$ cat config.mk
export PLATFORM = asap7
export DESIGN_NAME = reaction_input_conditioner
export DESIGN_NICKNAME = d
export VERILOG_FILES = /design/src/rtl/reaction_input_conditioner.sv
export SDC_FILE = /design/constraint.sdc
export NUM_CORES = 1
export LEC_CHECK = 0
export BUFFER_PORTS_ARGS = -buffer_cell BUFx2_ASAP7_75t_R
export CORE_UTILIZATION = 55
export CORNER = BC
export DETAILED_ROUTE_END_ITERATION = 6
export GPL_TIMING_DRIVEN = 0
export PLACE_DENSITY = 0.81
export SLEW_MARGIN = 30
export SYNTH_ARGS = -nofsm -noshare
export SYNTH_HDL_FRONTEND = slang
export SYNTH_SLANG_ARGS = --single-unit
$ cat constraint.sdc
# times in ps, capacitances in fF
create_clock -name clk -period 205 [get_ports clk]
set_input_delay 30.75 -clock clk [delete_from_list [all_inputs] [get_ports clk]]
set_output_delay 30.75 -clock clk [all_outputs]
set_load 1 [all_outputs]
$ cat src/rtl/reaction_input_conditioner.sv
// rtl/reaction_input_conditioner.sv - button debounce, trigger pulses and random delay draw
module reaction_input_conditioner #(
    parameter int          DEBOUNCE_CYCLES = 500,
    parameter logic [15:0] SEED            = 16'hACE1,
    parameter int          MIN_DELAY       = 12500,
    parameter logic [15:0] RANGE_MASK      = 16'h7FFF
) (
    input  logic        clk,
    input  logic        rst,
    input  logic        btn_start_raw,
    input  logic        btn_user_raw,
    output logic        start_trigger,
    output logic        user_trigger,
    output logic [15:0] random_delay
);

    localparam int          CW        = $clog2(DEBOUNCE_CYCLES);
    localparam logic [CW-1:0] CNT_LAST = CW'(DEBOUNCE_CYCLES - 1);
    localparam logic [15:0] LFSR_INIT = (SEED == 16'h0000) ? 16'h0001 : SEED;
    localparam logic [15:0] TAPS      = 16'hB400;
    localparam logic [15:0] MIN16     = 16'(MIN_DELAY);

    // Channel 0 is the start button, channel 1 the reaction button.
    logic [1:0]    raw;
    logic [1:0]    s0;
    logic [1:0]    s1;
    logic [1:0]    stable;
    logic [1:0]    trig;
    logic [1:0]    accept;
    logic [CW-1:0] cnt [2];
    logic [15:0]   lfsr;

    assign raw = {btn_user_raw, btn_start_raw};

    always_comb begin
        accept = 2'b00;
        for (int i = 0; i < 2; i++) begin
            accept[i] = (s1[i] != stable[i]) && (cnt[i] == CNT_LAST);
        end
    end

    always_ff @(posedge clk or negedge rst) begin
        if (!rst) begin
            s0     <= 2'b00;
            s1     <= 2'b00;
            stable <= 2'b00;
            trig   <= 2'b00;
            cnt[0] <= '0;
            cnt[1] <= '0;
        end else begin
            s0 <= raw;
            s1 <= s0;
            for (int i = 0; i < 2; i++) begin
                // Only an accepted rising level produces a pulse; releases are silent.
                trig[i] <= accept[i] & s1[i];
                if (s1[i] == stable[i]) begin
                    cnt[i] <= '0;
                end else if (accept[i]) begin
                    stable[i] <= s1[i];
                    cnt[i]    <= '0;
                end else begin
                    cnt[i] <= cnt[i] + 1'b1;
                end
            end
        end
    end

    // Free-running LFSR; press timing picks the sample, so the draw is unpredictable.
    always_ff @(posedge clk or negedge rst) begin
        if (!rst) begin
            lfsr         <= LFSR_INIT;
            random_delay <= MIN16;
        end else begin
            lfsr <= (lfsr >> 1) ^ (lfsr[0] ? TAPS : 16'h0000);
            if (accept[0] && s1[0]) begin
                random_delay <= MIN16 + (lfsr & RANGE_MASK);
            end
        end
    end

    assign start_trigger = trig[0];
    assign user_trigger  = trig[1];

endmodule

Word level (Yosys, flattened, before mapping)
Cells that the tools add are included.
Cells by class
  equality and inequality tests: 6
  bitwise gates (word level): 5
  reductions and logical operators: 5
  add/sub/neg operators: 3
  multiplexer cells: 5
Operators with widths (number)
  9-bit 2-to-1 mux: 4
  9-bit by 1-bit adder with 9-bit output, second input constant: 2
  9-bit equality test, second input constant: 2
  14-bit by 15-bit adder with 16-bit output, first input constant: 1
  16-bit 2-to-1 mux: 1
  15-bit by 16-bit bitwise XOR with 16-bit output: 1
  2-bit AND reduction: 2
  1-bit logical AND: 3
  1-bit bitwise AND: 2
  1-bit equality test: 2
  1-bit != test: 2
  1-bit inverter: 2
Word-level totals
  register bits after elaboration: 58
  logic and storage cells: 33
  input bits: 4

Depth between registers and ports, before layout
Gate-level depths: netlist of the first run.
  word-level depth: 4
  depth in mapped cells: 6

Worst setup path after synthesis of the first run
Ideal clock, no wire load.
  kind: register -> register
  start point: register cnt[0] (netlist bit)
  end point: register cnt[8] (netlist bit)
  setup slack: 10.8 ps
  required time: 190.5 ps
  library setup time: 14.5 ps
  clock period less this slack: 194.2 ps
  cell stages (with the launch flop): 6
  data arrival time: 179.7 ps
  path through: DFFASRHQNx1 > OR5x1 > OR3x1 > OR2x2 > XOR2x2 > AND2x4
Between the ends
  cells in the longest elaborated chain, start to end: 4
  elaborated cells on any way between the ends: 5
  those cells by class: add/sub: 1; eq/ne: 1; mux: 2; reduce/logical: 1
Ends and longest elaborated chain
  start: declaration: line 30  | logic [CW-1:0] cnt [2];
  start signal: indexed assignment: line 62  | cnt[i] <= cnt[i] + 1'b1;
  branches (longest 2 deep; another with 9-bit by 1-bit adder with 9-bit output)
  9-bit 2-to-1 mux *: line 58  | end else if (accept[i]) begin
  9-bit 2-to-1 mux *: line 56  | if (s1[i] == stable[i]) begin
Every way passes the cells marked *.
A chain may end at the register's enable or synchronous reset.

Worst setup path after layout of the first run
  start point: register cnt[10] (netlist bit)
  end point: register random_delay[10]
Between the ends
  cells in the longest elaborated chain, start to end: 3
Ends and longest elaborated chain
  9-bit equality test: line 38  | accept[i] = (s1[i] != stable[i]) && (cnt[i] == CNT_LAST);
  1-bit logical AND: line 38
  1-bit logical AND: line 75  | if (accept[0] && s1[0]) begin
  end signal: assignment: line 76  | random_delay <= MIN16 + (lfsr & RANGE_MASK);
  end: declaration: line 14  | output logic [15:0] random_delay
No other way between the ends.

==> results.txt, run 1 <==
* Top-Level Pins: 22
- Among cell families on the critical path, the largest total delay comes from simple AND/OR/NAND/NOR gates.
- Routability congestion estimate: 0.514
- Of the available clock period, the critical path in the final layout requires 0.976.
- Data on the critical path arrives at its endpoint at 233 ps.
- Synthesis produced a netlist whose cell count is 234.
* Most common cell in the synthesized netlist: DFFASRHQNx1_ASAP7_75t_R
- Width of the chip: 10.3 um
* DRC violation total after the first TritonRoute iteration: 54
* Predominant post-synthesis flop cell: DFFASRHQNx1_ASAP7_75t_R
- Dividing the detail-routed wire length by the instance count gives 1.41 um.
- In this run the worst path has a maximum fanout of 10.
* Post-synth top cells: DFFASRHQNx1_ASAP7_75t_R (58), INVx1_ASAP7_75t_R (43), AND2x2_ASAP7_75t_R (14), AND3x1_ASAP7_75t_R (14), OR3x1_ASAP7_75t_R (14)
- Status: finished clean
- Row count: 30
- The number of max-slew violations in the final report came to 0.
* Netlist Area Pre-Place: 38.1 um2
- In the routed design, unresolved DRC markers number 0.
- The longest clock path from root to sink contains 2 buffers.
* Highest-delay cell along the critical path: DFFASRHQNx1_ASAP7_75t_R
- First-pass GRT wire length: 929 um
- Clock tree synthesis inserted a total of 9 buffers.
- The count of nets left with antenna violations once routing finished came out at 0.
- The cell sitting at the root of the clock tree is a BUFx2_ASAP7_75t_R.
* Share of Yosys cell area claimed by the top area cell type: 0.578
* Post-route minimum period: 200 ps
* Required time at the worst-slack endpoint: 238 ps
- Number of global-route vias before repair: 2111
- Measured against its own limit, the worst slew margin works out to 0.318.
* Worst supply voltage drop on vdd: 4270 uV
- Leakage Power: 22.3 nW
* Category of the critical setup timing path: reg2reg
- Count of clock tree sinks: 58
- Summed negative setup slack over all endpoints: 0 ps
- Dividing the detail-routed via count by the number of cells gives 5.75.
* Overflow after GRT: 0
- Input and output buffers added on the ports amount to 21.
- Combined buffer and inverter count along the critical path: 1
- Filler cell count: 352
- Counting flops with an async set or reset pin after synthesis yields a share of 1.00.
- Largest cells by area after synthesis: DFFASRHQNx1_ASAP7_75t_R (58%), INVx1_ASAP7_75t_R (4.9%), XOR2x2_ASAP7_75t_R (4.2%)
- On the final layout, the worst clock skew is 3.71 ps.
- Min-Delay Path Class: in2reg
* Starting density of the core: 0.569
* Count of endpoints failing hold in the final timing report: 0
* Setup-violating endpoint count in the final report: 0
* Overall routed net length: 561 um
* Crit path largest cell delay: 55 ps
* Transition time at the pin with the least slew margin: 218 ps
- The final layout contains 338 nets.
* H-tree depth: 3
* Global routing usage summed across all routing layers: 0.0683
- Type of element launching the critical path: register
- Fmax: 5000 MHz
- Walking the worst path, the cells encountered are OR4x1 -> NOR3x2 -> AND3x4 -> BUFx6f -> AND3x1 -> AO21x2.
- STA classifies the critical path endpoint as a register.
- Total of warnings raised by yosys: 1
- Setup repair after global routing left no endpoint under its margin.
* Maximum number of pins on one net before global-route repair: 59
* Via count: 2293
- Synth Area per Inst: 0.163 um2
- Max-cap violations in this run came to 0.
- Excluding fillers, the count of instances in the completed layout stands at 399.
- Router iterations before antenna repair: 3
- Summed over all nets, the half-perimeter wirelength after detailed placement is 385 um.
- Share of cells above drive strength 1: 0.345
- Area growth from synthesis to layout: 22.2%
* Clock-pin transition on the worst setup and hold timing paths: 22 ps
* TritonCTS clock tree: done
- Counting flops and latches in the post-synthesis netlist gives 58.
- Power per standard cell area: 14000 mW/mm2
- Clock latency on the worst-skew pair, taken at its later pin, is 45 ps.
- Summed over all instances, the cell type with the most area after synthesis is DFFASRHQNx1_ASAP7_75t_R.
* Diodes inserted: 0
- From bottom edge to top edge, the die measures 10.3 um.
- Count of unique library cells instantiated by Yosys: 28
* Share of the yosys chip area belonging to registers: 0.578
- Core region area: 66.9 um2
- The floorplan step defined a die boundary enclosing 106 um2.
* Number of placed instances, taps included: 372
-- layout by cell type, fill, tap and decap left out, types with 10 or more instances in the layout --
cell type and count:
OR2x2_ASAP7_75t_R 13, TIEHIx1_ASAP7_75t_R 58, DFFASRHQNx1_ASAP7_75t_R 58, AND3x1_ASAP7_75t_R 14, INVx1_ASAP7_75t_R 43, AND2x2_ASAP7_75t_R 14, OA21x2_ASAP7_75t_R 13, OR3x1_ASAP7_75t_R 14
XOR2x2_ASAP7_75t_R 10, NAND2x1_ASAP7_75t_R 13, BUFx2_ASAP7_75t_R 35
-- metrics by stage --
step	cell area (um2)	setup slack (ps)	total power, mW	util	hold WS, ps
after floorplan	40.5	10.8	0.285	-	4.96
after global placement	43.8	4.73	0.296	0.655	30.9
after detailed placement	43.8	3.37	0.297	0.655	31.4
after CTS	45.9	0.380	0.644	0.686	5.41
after global routing	46.5	1.23	0.669	0.695	3.93
final	46.5	4.98	0.649	0.695	6.78
-- layer usage --
metal / track usage / up-vias / routed length, um
M1: - / 879 / -
M2: 0.146 / 1293 / 213
M3: 0.133 / 96 / 282
M4: 0.0240 / 25 / 41
M5: 0.0347 / 0 / 24
M6: 0 / 0 / 0
M7: 0 / - / 0
-- worst register-to-register path, stage delays in order, from the launching register on --
cell and delay (ps):
DFFASRHQNx1_ASAP7_75t_R 55, OR4x1_ASAP7_75t_R 37, NOR3x2_ASAP7_75t_R 17, AND3x4_ASAP7_75t_R 28, BUFx6f_ASAP7_75t_R 19, AND3x1_ASAP7_75t_R 20
AO21x2_ASAP7_75t_R 12
-- state kept, by name (all words and copies together) (netlist names) --
register / cells
random_delay: 16
stable: 2
cnt: 18
lfsr: 16
trig: 2
s1: 2
s0: 2
-- area by class of cell --
cell class	count	area, um2	share of cell area
plain buffers	3	0.379	0.00815
clock buffers	14	1.60	0.0345
repair buffers	32	2.43	0.0524
multi-input cells	129	13.8	0.296
well taps	60	1.75	0.0376
clock inverters	2	0.175	0.00376
inverters	43	1.88	0.0404
tie cells	58	2.54	0.0545
flip-flops and latches	58	22.0	0.473
-- timing repair --
action	4_1_cts	5_1_grt
resized for setup	0	0
hold buffers	4	0
endpoints found under the hold margin	2	0
setup buffers	0	7
setup endpoints to repair	0	2
-- worst paths after layout --
kind / start / end / slack, ps / depth (start not counted)
max in group asynchronous: rst / lfsr[11] / 98 / 1
hold reg to reg: s0[1] / s1[1] / 28 / 1
hold / removal: btn_user_raw / s0[1] / 7 / 3
min in group asynchronous: rst / lfsr[2] / 14 / 1
setup reg to reg: cnt[10] / random_delay[10] / 5 / 6
setup / recovery: cnt[10] / random_delay[10] / 5 / 6
-- where the power goes --
| group | leakage (nW) | switching (mW) | internal (mW) |
|---|---|---|---|
| clock | 1.40 | 0.162 | 0.190 |
| sequential | 5.88 | 0.00586 | 0.247 |
| combinational | 15.0 | 0.0274 | 0.0172 |
| total | 22.3 | 0.195 | 0.454 |
-- cells by family after synthesis --
group / Yosys count / share of synthesized area
compound gates: 28 / 0.0785
xor+xnor: 18 / 0.0762
buf+inv: 46 / 0.0594
flops: 58 / 0.578
other cells: 1 / 0.00115
simple gates: 83 / 0.207
Power figures use the tool's default switching activity.
==> run 2, diff against run 1 <==
--- a/config.mk
+++ b/config.mk
@@ -10,7 +10,7 @@
 export CORNER = BC
 export DETAILED_ROUTE_END_ITERATION = 6
 export GPL_TIMING_DRIVEN = 0
-export PLACE_DENSITY = 0.81
+export PLACE_DENSITY = 0.73
 export SLEW_MARGIN = 30
 export SYNTH_ARGS = -nofsm -noshare
 export SYNTH_HDL_FRONTEND = slang
==> results.txt, run 2 (synthesis gave the netlist of run 1 again) <==
- Global routing usage summed across all routing layers: 0.0694 (was 0.0683)
- The residual DRC count is 0 (unchanged).
- The area occupied by multi-input gates came to 13.8 um2 (unchanged).
- The number of ports placed on the die boundary came to 22 (unchanged).
* Max-capacitance violation count: 0 (unchanged)
* Commonest non-fill, non-tap cells in the layout: DFFASRHQNx1_ASAP7_75t_R (58), TIEHIx1_ASAP7_75t_R (58), INVx1_ASAP7_75t_R (43) (unchanged)
- The power per standard cell area is 12900 mW/mm2 (was 14000 mW/mm2).
- Vias per Instance: 5.80 (was 5.75)
* Number of global-route vias before repair: 2113 (was 2111)
* Overall routed net length: 569 um (was 561 um)
* Flip-flop count of the largest register, all copies and words added: 18 (unchanged)
- # nets final: 342 (was 338)
* Post-detailed-placement cell area: 43.8 um2 (unchanged)
- The relative slew slack was 0.819 (was 0.318).
- The minimum clock period after layout is 204 ps (was 200 ps).
- Clock Latency Late Sink: 44 ps (was 45 ps)
- Post-DR wirelength/cell: 1.41 um (about the same)
- The remaining antenna violation count after routing is 0 (unchanged).
- The register with the most flip-flops is cnt (unchanged).
- The number of instances in the placed design was 372 (unchanged).
* Status: finished clean (unchanged)
* Setup slack after layout: 0.995 ps (was 4.98 ps)
- Area growth from synthesis to layout: 23.4% (was 22.2%)
* Final instance area: 47.0 um2 (was 46.5 um2)
- Vertical die dimension: 10.3 um (unchanged)
- TritonCTS clock tree: done (unchanged)
* Crit Path Max Fanout: 10 (unchanged)
- The total grt overflow was 0 (unchanged).
- The quantity of I/O buffers inserted on ports was 21 (unchanged).
- Router iterations before antenna repair: 2 (was 3)
- The kind of capture point of the worst setup path is a register (unchanged).
- Maximum number of pins on one net before global-route repair: 59 (unchanged)
- The maximum frequency from static timing analysis came to 4900 MHz (was 5000 MHz).
- Number of cells in the finished layout apart from fillers: 403 (was 399)
- Core region area: 66.9 um2 (unchanged)
* FF/Latch Area: 22.0 um2 (unchanged)
- The count of clock tree sinks was 58 (unchanged).
- The slew of the pin with the lowest slew margin was 57.8 ps (was 218 ps).
- Setup skew after layout: 3.67 ps (was 3.71 ps)
- The detailed-route via count came to 2336 (was 2293).
- The total number of placement rows is 30 (unchanged).
* Clock-pin transition on the worst setup and hold timing paths: 21 ps (was 22 ps)
* Part of the cycle the worst path needs: 0.995 (was 0.976)
* Power consumption: 608 uW (was 649 uW)
- HPWL after detailed placement: 388 um (was 385 um)
- The number of design-rule violations left by the first detailed-router iteration is 44 (was 54).
* Worst supply voltage drop on vdd: 3540 uV (was 4270 uV)
- Leakage Power: 22.6 nW (was 22.3 nW)
- The wire length of the first global-routing pass is 956 um (was 929 um).
- H-tree depth: 3 (unchanged)
- TritonCTS buffer count: 9 (unchanged)
- The critical path arrival is 235 ps (was 233 ps).
* Share of cells above drive strength 1: 0.353 (was 0.345)
* Maximum count of clock buffers along a single path: 2 (unchanged)
* Required time at the worst-slack endpoint: 236 ps (was 238 ps)
- Starting density of the core: 0.569 (unchanged)
- The cell chosen for the clock root is BUFx2_ASAP7_75t_R (unchanged).
- Filler cell count: 352 (unchanged)
* Die Outline Area: 106 um2 (unchanged)
* Summed negative setup slack over all endpoints: 0 ps (unchanged)
- Setup repair after global routing missed its margin: yes (was no).
* Diodes inserted: 0 (unchanged)
- Min-Delay Path Class: in2reg (unchanged)
- The category of the most critical setup path is reg2reg (unchanged).
* Routability congestion estimate: 0.512 (was 0.514)
- Largest registers ranked by flip-flop count: cnt (18), lfsr (16), random_delay (16) (unchanged).
* Count of final max-slew check failures: 0 (unchanged)
- Setup-violating endpoint count in the final report: 0 (unchanged)
* Width of the chip: 10.3 um (unchanged)
* Type of element launching the critical path: register (unchanged)
- The worst setup timing slack at the placement stage was 2.91 ps (was 3.37 ps).
- The number of hold violations in the final report is 0 (unchanged).
run 2: cell types whose count changed in the layout (fill, tap and decap cells not counted), sizes merged:
cell  delta
BUF      +5
INV      -1
run 2: final cells by class:
| class | count | area share |
|---|---|---|
| tie | 58 | 0.0540 |
| buffer | 3 | 0.00807 |
| multi-input combinational | 129 | 0.293 |
| clock buffer | 15 | 0.0310 |
| clock inverter | 1 | 0.00155 |
| sequential | 58 | 0.468 |
| timing repair buffer | 36 | 0.0670 |
| inverter | 43 | 0.0400 |
| tap | 60 | 0.0372 |
run 2: metal layers:
layer / track usage / up-vias / wire length (um)
M7: 0 / - / 0
M6: 0 / 0 / 0
M5: 0.0304 / 0 / 20
M4: 0.0236 / 26 / 53
M3: 0.131 / 117 / 282
M2: 0.157 / 1306 / 213
M1: - / 887 / -
run 2: what timing repair did:
action | 4_1_cts | 5_1_grt
setup endpoints to repair | 2 | 4
endpoints found under the hold margin | 2 | 14
gates resized for setup | 0 | 0
pin swaps | 1 | 0
setup buffers | 2 | 4
hold buffers | 4 | 3
run 2: worst max-delay path, stage by stage (launching register included):
cell and delay [ps]:
DFFASRHQNx1_ASAP7_75t_R 56, OR4x1_ASAP7_75t_R 37, NOR3x2_ASAP7_75t_R 17, AND3x4_ASAP7_75t_R 27, BUFx6f_ASAP7_75t_R 17, AND3x1_ASAP7_75t_R 19
AO21x2_ASAP7_75t_R 12
run 2: metrics by stage:
| stage | hold WS, ps | utilization |
|---|---|---|
| finish | 7.66 | 0.702 |
| global route | 4.82 | 0.702 |
| CTS | 6.12 | 0.685 |
| detailed placement | 31.6 | 0.655 |
| global placement | 30.9 | 0.655 |
| floorplan | 4.96 | - |
run 2: power breakdown:
part           total [mW]  internal [mW]  switching (mW)
logic              0.0504         0.0219          0.0285
registers           0.253          0.247         0.00588
clock network       0.305          0.155           0.150
total               0.608          0.424           0.185
run 2: final timing paths:
check,start,end,slack (ps),depth (start not counted)
hold reg to reg,s0[1],s1[1],29,1
setup / recovery,cnt[10],random_delay[10],1,6
min in group asynchronous,rst,lfsr[2],14,3
max in group asynchronous,rst,lfsr[15],114,5
hold / removal,btn_start_raw,s0[0],8,3
setup reg to reg,cnt[10],random_delay[10],1,6
==> run 3, diff against run 2 <==
--- a/config.mk
+++ b/config.mk
@@ -6,11 +6,13 @@
 export NUM_CORES = 1
 export LEC_CHECK = 0
 export BUFFER_PORTS_ARGS = -buffer_cell BUFx2_ASAP7_75t_R
+export CORE_ASPECT_RATIO = 0.7
 export CORE_UTILIZATION = 55
 export CORNER = BC
 export DETAILED_ROUTE_END_ITERATION = 6
 export GPL_TIMING_DRIVEN = 0
 export PLACE_DENSITY = 0.73
+export SKIP_LAST_GASP = 1
 export SLEW_MARGIN = 30
 export SYNTH_ARGS = -nofsm -noshare
 export SYNTH_HDL_FRONTEND = slang
==> constraint.sdc (replaced) <==
# times in ps, capacitances in fF
create_clock -name clk -period 190 [get_ports clk]
set_input_delay 28.5 -clock clk [delete_from_list [all_inputs] [get_ports clk]]
set_output_delay 28.5 -clock clk [all_outputs]
set_load 1 [all_outputs]
==> results.txt, run 3 (synthesis gave the netlist of run 1 again) <==
- Status: finished clean (unchanged)
- The reg2reg setup slack came to 3 ps (was 1 ps).
- Number of cells on the worst reg-to-reg path: 5 (was 6)
* Count of unresolved DRC violations after routing: 0 (unchanged)
* Terminus of the critical flop-to-flop path: cnt[8] (was random_delay[10])
- Width of the chip: 11.9 um (was 10.3 um)
* Area growth from synthesis to layout: 23.7% (was 23.4%)
- Highest-delay cell along the critical path: DFFASRHQNx1_ASAP7_75t_R (unchanged)
- The highest metal layer with signal wires is M5 (unchanged).
- Clock Latency Late Sink: 44 ps (about the same)
* Count of clock tree sinks: 58 (unchanged)
- Worst supply voltage drop on vdd: 4050 uV (was 3540 uV)
* Vias per Instance: 5.87 (was 5.80)
* Routed Antenna Nets: 0 (unchanged)
- Number of instances on the worst hold path: 3 (unchanged)
- Die Outline Area: 107 um2 (was 106 um2)
- Global routing usage summed across all routing layers: 0.0728 (was 0.0694)
* Maximum number of pins on one net before global-route repair: 59 (unchanged)
- The highest fanout seen on the critical path came to 4 (was 10).
* Part of the cycle the worst path needs: 0.983 (was 0.995)
* Power share of the sequential group: 0.422 (was 0.415)
* TritonCTS clock tree: done (unchanged)
- Transition time at the pin with the least slew margin: 215 ps (was 57.8 ps)
- The number of max-slew violations in the final report was 0 (unchanged).
- Setup skew after layout: 3.48 ps (was 3.67 ps)
* Combinational power share: 0.077 (was 0.083)
- The via count of the first global-routing pass came to 2205 (was 2113).
- Count of endpoints failing hold in the final timing report: 0 (unchanged)
- Worst setup path startpoint: cnt[4] (was cnt[10])
- The capture endpoint of the worst hold path is s0[0] (unchanged).
* Crit path largest cell delay: 46 ps (was 56 ps)
* Commonest non-fill, non-tap cells in the layout: DFFASRHQNx1_ASAP7_75t_R (58), TIEHIx1_ASAP7_75t_R (58), INVx1_ASAP7_75t_R (43) (unchanged)
- Share of cells above drive strength 1: 0.370 (was 0.353)
- The number of setup violations in the final report is 0 (unchanged).
- The quantity of I/O buffers inserted on ports is 21 (unchanged).
- Clock-pin transition on the worst setup and hold timing paths: 22 ps (was 21 ps)
* Type of element launching the critical path: register (unchanged)
- The length of routed wiring on M2 was 224 um (was 213 um).
- The type of the most critical hold path was in2reg (unchanged).
- The cell chosen for the clock root is BUFx2_ASAP7_75t_R (unchanged).
- The number of H-tree branching levels came to 3 (unchanged).
- Largest registers ranked by flip-flop count: cnt (18), lfsr (16), random_delay (16) (unchanged).
* Crit path DAT: 218 ps (was 235 ps)
- The register with the most flip-flops is cnt (unchanged).
- Required time at the worst-slack endpoint: 221 ps (was 236 ps)
- The number of instances in the placed design was 362 (was 372).
- The total length of routed M3 wires was 268 um (was 282 um).
- Vertical die dimension: 8.96 um (was 10.3 um)
- Sw Share: 0.306 (was 0.303)
- Setup repair after global routing missed its margin: yes (unchanged).
- The largest buffer count on any clock path is 2 (unchanged).
- The total placed instance area was 43.5 um2 (was 43.8 um2).
* Starting density of the core: 0.570 (was 0.569)
* Max-capacitance violation count: 0 (unchanged)
* Clock power frac: 0.501 (was 0.502)
- The detailed-route via count came to 2355 (was 2336).
- Net switching component of the power: 197 uW (was 185 uW)
- Fmax: 5360 MHz (was 4900 MHz)
- The first-pass detailed-route iteration total was 4 (was 2).
* Post-route minimum period: 187 ps (was 204 ps)
- Cells along the critical path: OR5x1 -> OR3x1 -> OR2x2 -> XOR2x2 -> AND2x4 (was OR4x1 -> NOR3x2 -> AND3x4 -> BUFx6f -> AND3x1 -> AO21x2).
* Routability congestion estimate: 0.529 (was 0.512)
- Slew HR: 0.329 (was 0.819)
- Summed negative setup slack over all endpoints: 0 ps (unchanged)
- The antenna diode count was 0 (unchanged).
* M4 routed WL: 50 um (was 53 um)
* Number of cells in the finished layout apart from fillers: 401 (was 403)
* # nets final: 351 (was 342)
- The total half-perimeter wirelength after legalization and detailed placement came to 376 um (was 388 um).
- Filler cell count: 335 (was 352)
- The number of design-rule violations left by the first detailed-router iteration came to 79 (was 44).
* Type of element capturing the critical path: register (unchanged)
- The total detailed-routing wirelength is 565 um (was 569 um).
- TritonCTS buffer count: 9 (unchanged)
- The design area is 47.1 um2 (was 47.0 um2).
- Core region area: 66.7 um2 (was 66.9 um2)
- The category of the most critical setup path is reg2reg (unchanged).
- Startpoint of the lowest-slack hold path: btn_start_raw (unchanged)
- The total grt overflow is 0 (unchanged).
* Post-DR wirelength/cell: 1.41 um (about the same)
- Worst R2R Start: cnt[4] (was cnt[10])
- Leakage Power: 24.0 nW (was 22.6 nW)
* Power per standard cell area: 13600 mW/mm2 (was 12900 mW/mm2)
- Row count: 25 (was 30)
- The flip-flop count of the largest register after layout is 18 (unchanged).
* First-pass GRT wire length: 962 um (was 956 um)
- The number of ports placed on the die boundary came to 22 (unchanged).
- Internal Power: 446 uW (was 424 uW)
[run 3: power groups by stage]
stage	registers, mW	logic, mW	clock network [mW]
floorplan	0.282	0.0254	0
global placement	0.283	0.0369	0
detailed placement	0.283	0.0372	0
CTS	0.271	0.0473	0.326
global route	0.271	0.0530	0.341
finish	0.271	0.0496	0.322
[run 3: critical path, delay by kind of cell, from the launching register on]
kind,cells,cell delay (ps)
and+or+nand+nor,4,102
DFF,1,46
xor gates and xnor gates,1,24
[run 3: metrics by stage]
stage / util / hold WS (ps) / power, mW / setup slack, ps
4_1_cts: 0.693 / 3.47 / 0.645 / 0.432
5_1_grt: 0.706 / 0.765 / 0.665 / -0.853
6_report: 0.706 / 4.87 / 0.642 / 3.26
2_1_floorplan: - / 2.71 / 0.307 / -1.22
3_5_place_dp: 0.653 / 29.6 / 0.320 / -9.67
3_3_place_gp: 0.653 / 29.5 / 0.319 / -9.43
[run 3: worst max-delay path by stage]
stage | endpoint | slack [ps]
final | cnt[8] | 3
after global routing | random_delay[11] | -0.9
after CTS | cnt[8] | 0.4
after detailed placement | random_delay[10] | -10
after global placement | random_delay[10] | -9
after floorplan | cnt[8] | -1
[run 3: routing by layer]
layer,track usage,vias to the layer above
M6,0,0
M1,-,904
M4,0.0327,25
M5,0.0303,0
M2,0.170,1323
M3,0.129,103
M7,0,-
[run 3: cell type report]
cell class | count | area (um2) | area share
inverter | 43 | 1.88 | 0.0400
clock buffer | 14 | 1.39 | 0.0294
tap | 50 | 1.46 | 0.0310
tie | 58 | 2.54 | 0.0539
timing repair buffer | 46 | 3.72 | 0.0790
clock inverter | 1 | 0.0875 | 0.00186
buffer | 2 | 0.233 | 0.00496
sequential | 58 | 22.0 | 0.467
multi-input combinational | 129 | 13.8 | 0.293
[run 3: repair_timing]
item                                    4_1_cts  5_1_grt
endpoints found under the hold margin         2        0
resized for setup                             0        1
setup buffers                                12        9
hold buffers                                  4        0
pin swaps                                     2        4
endpoints found under the setup margin       16        8
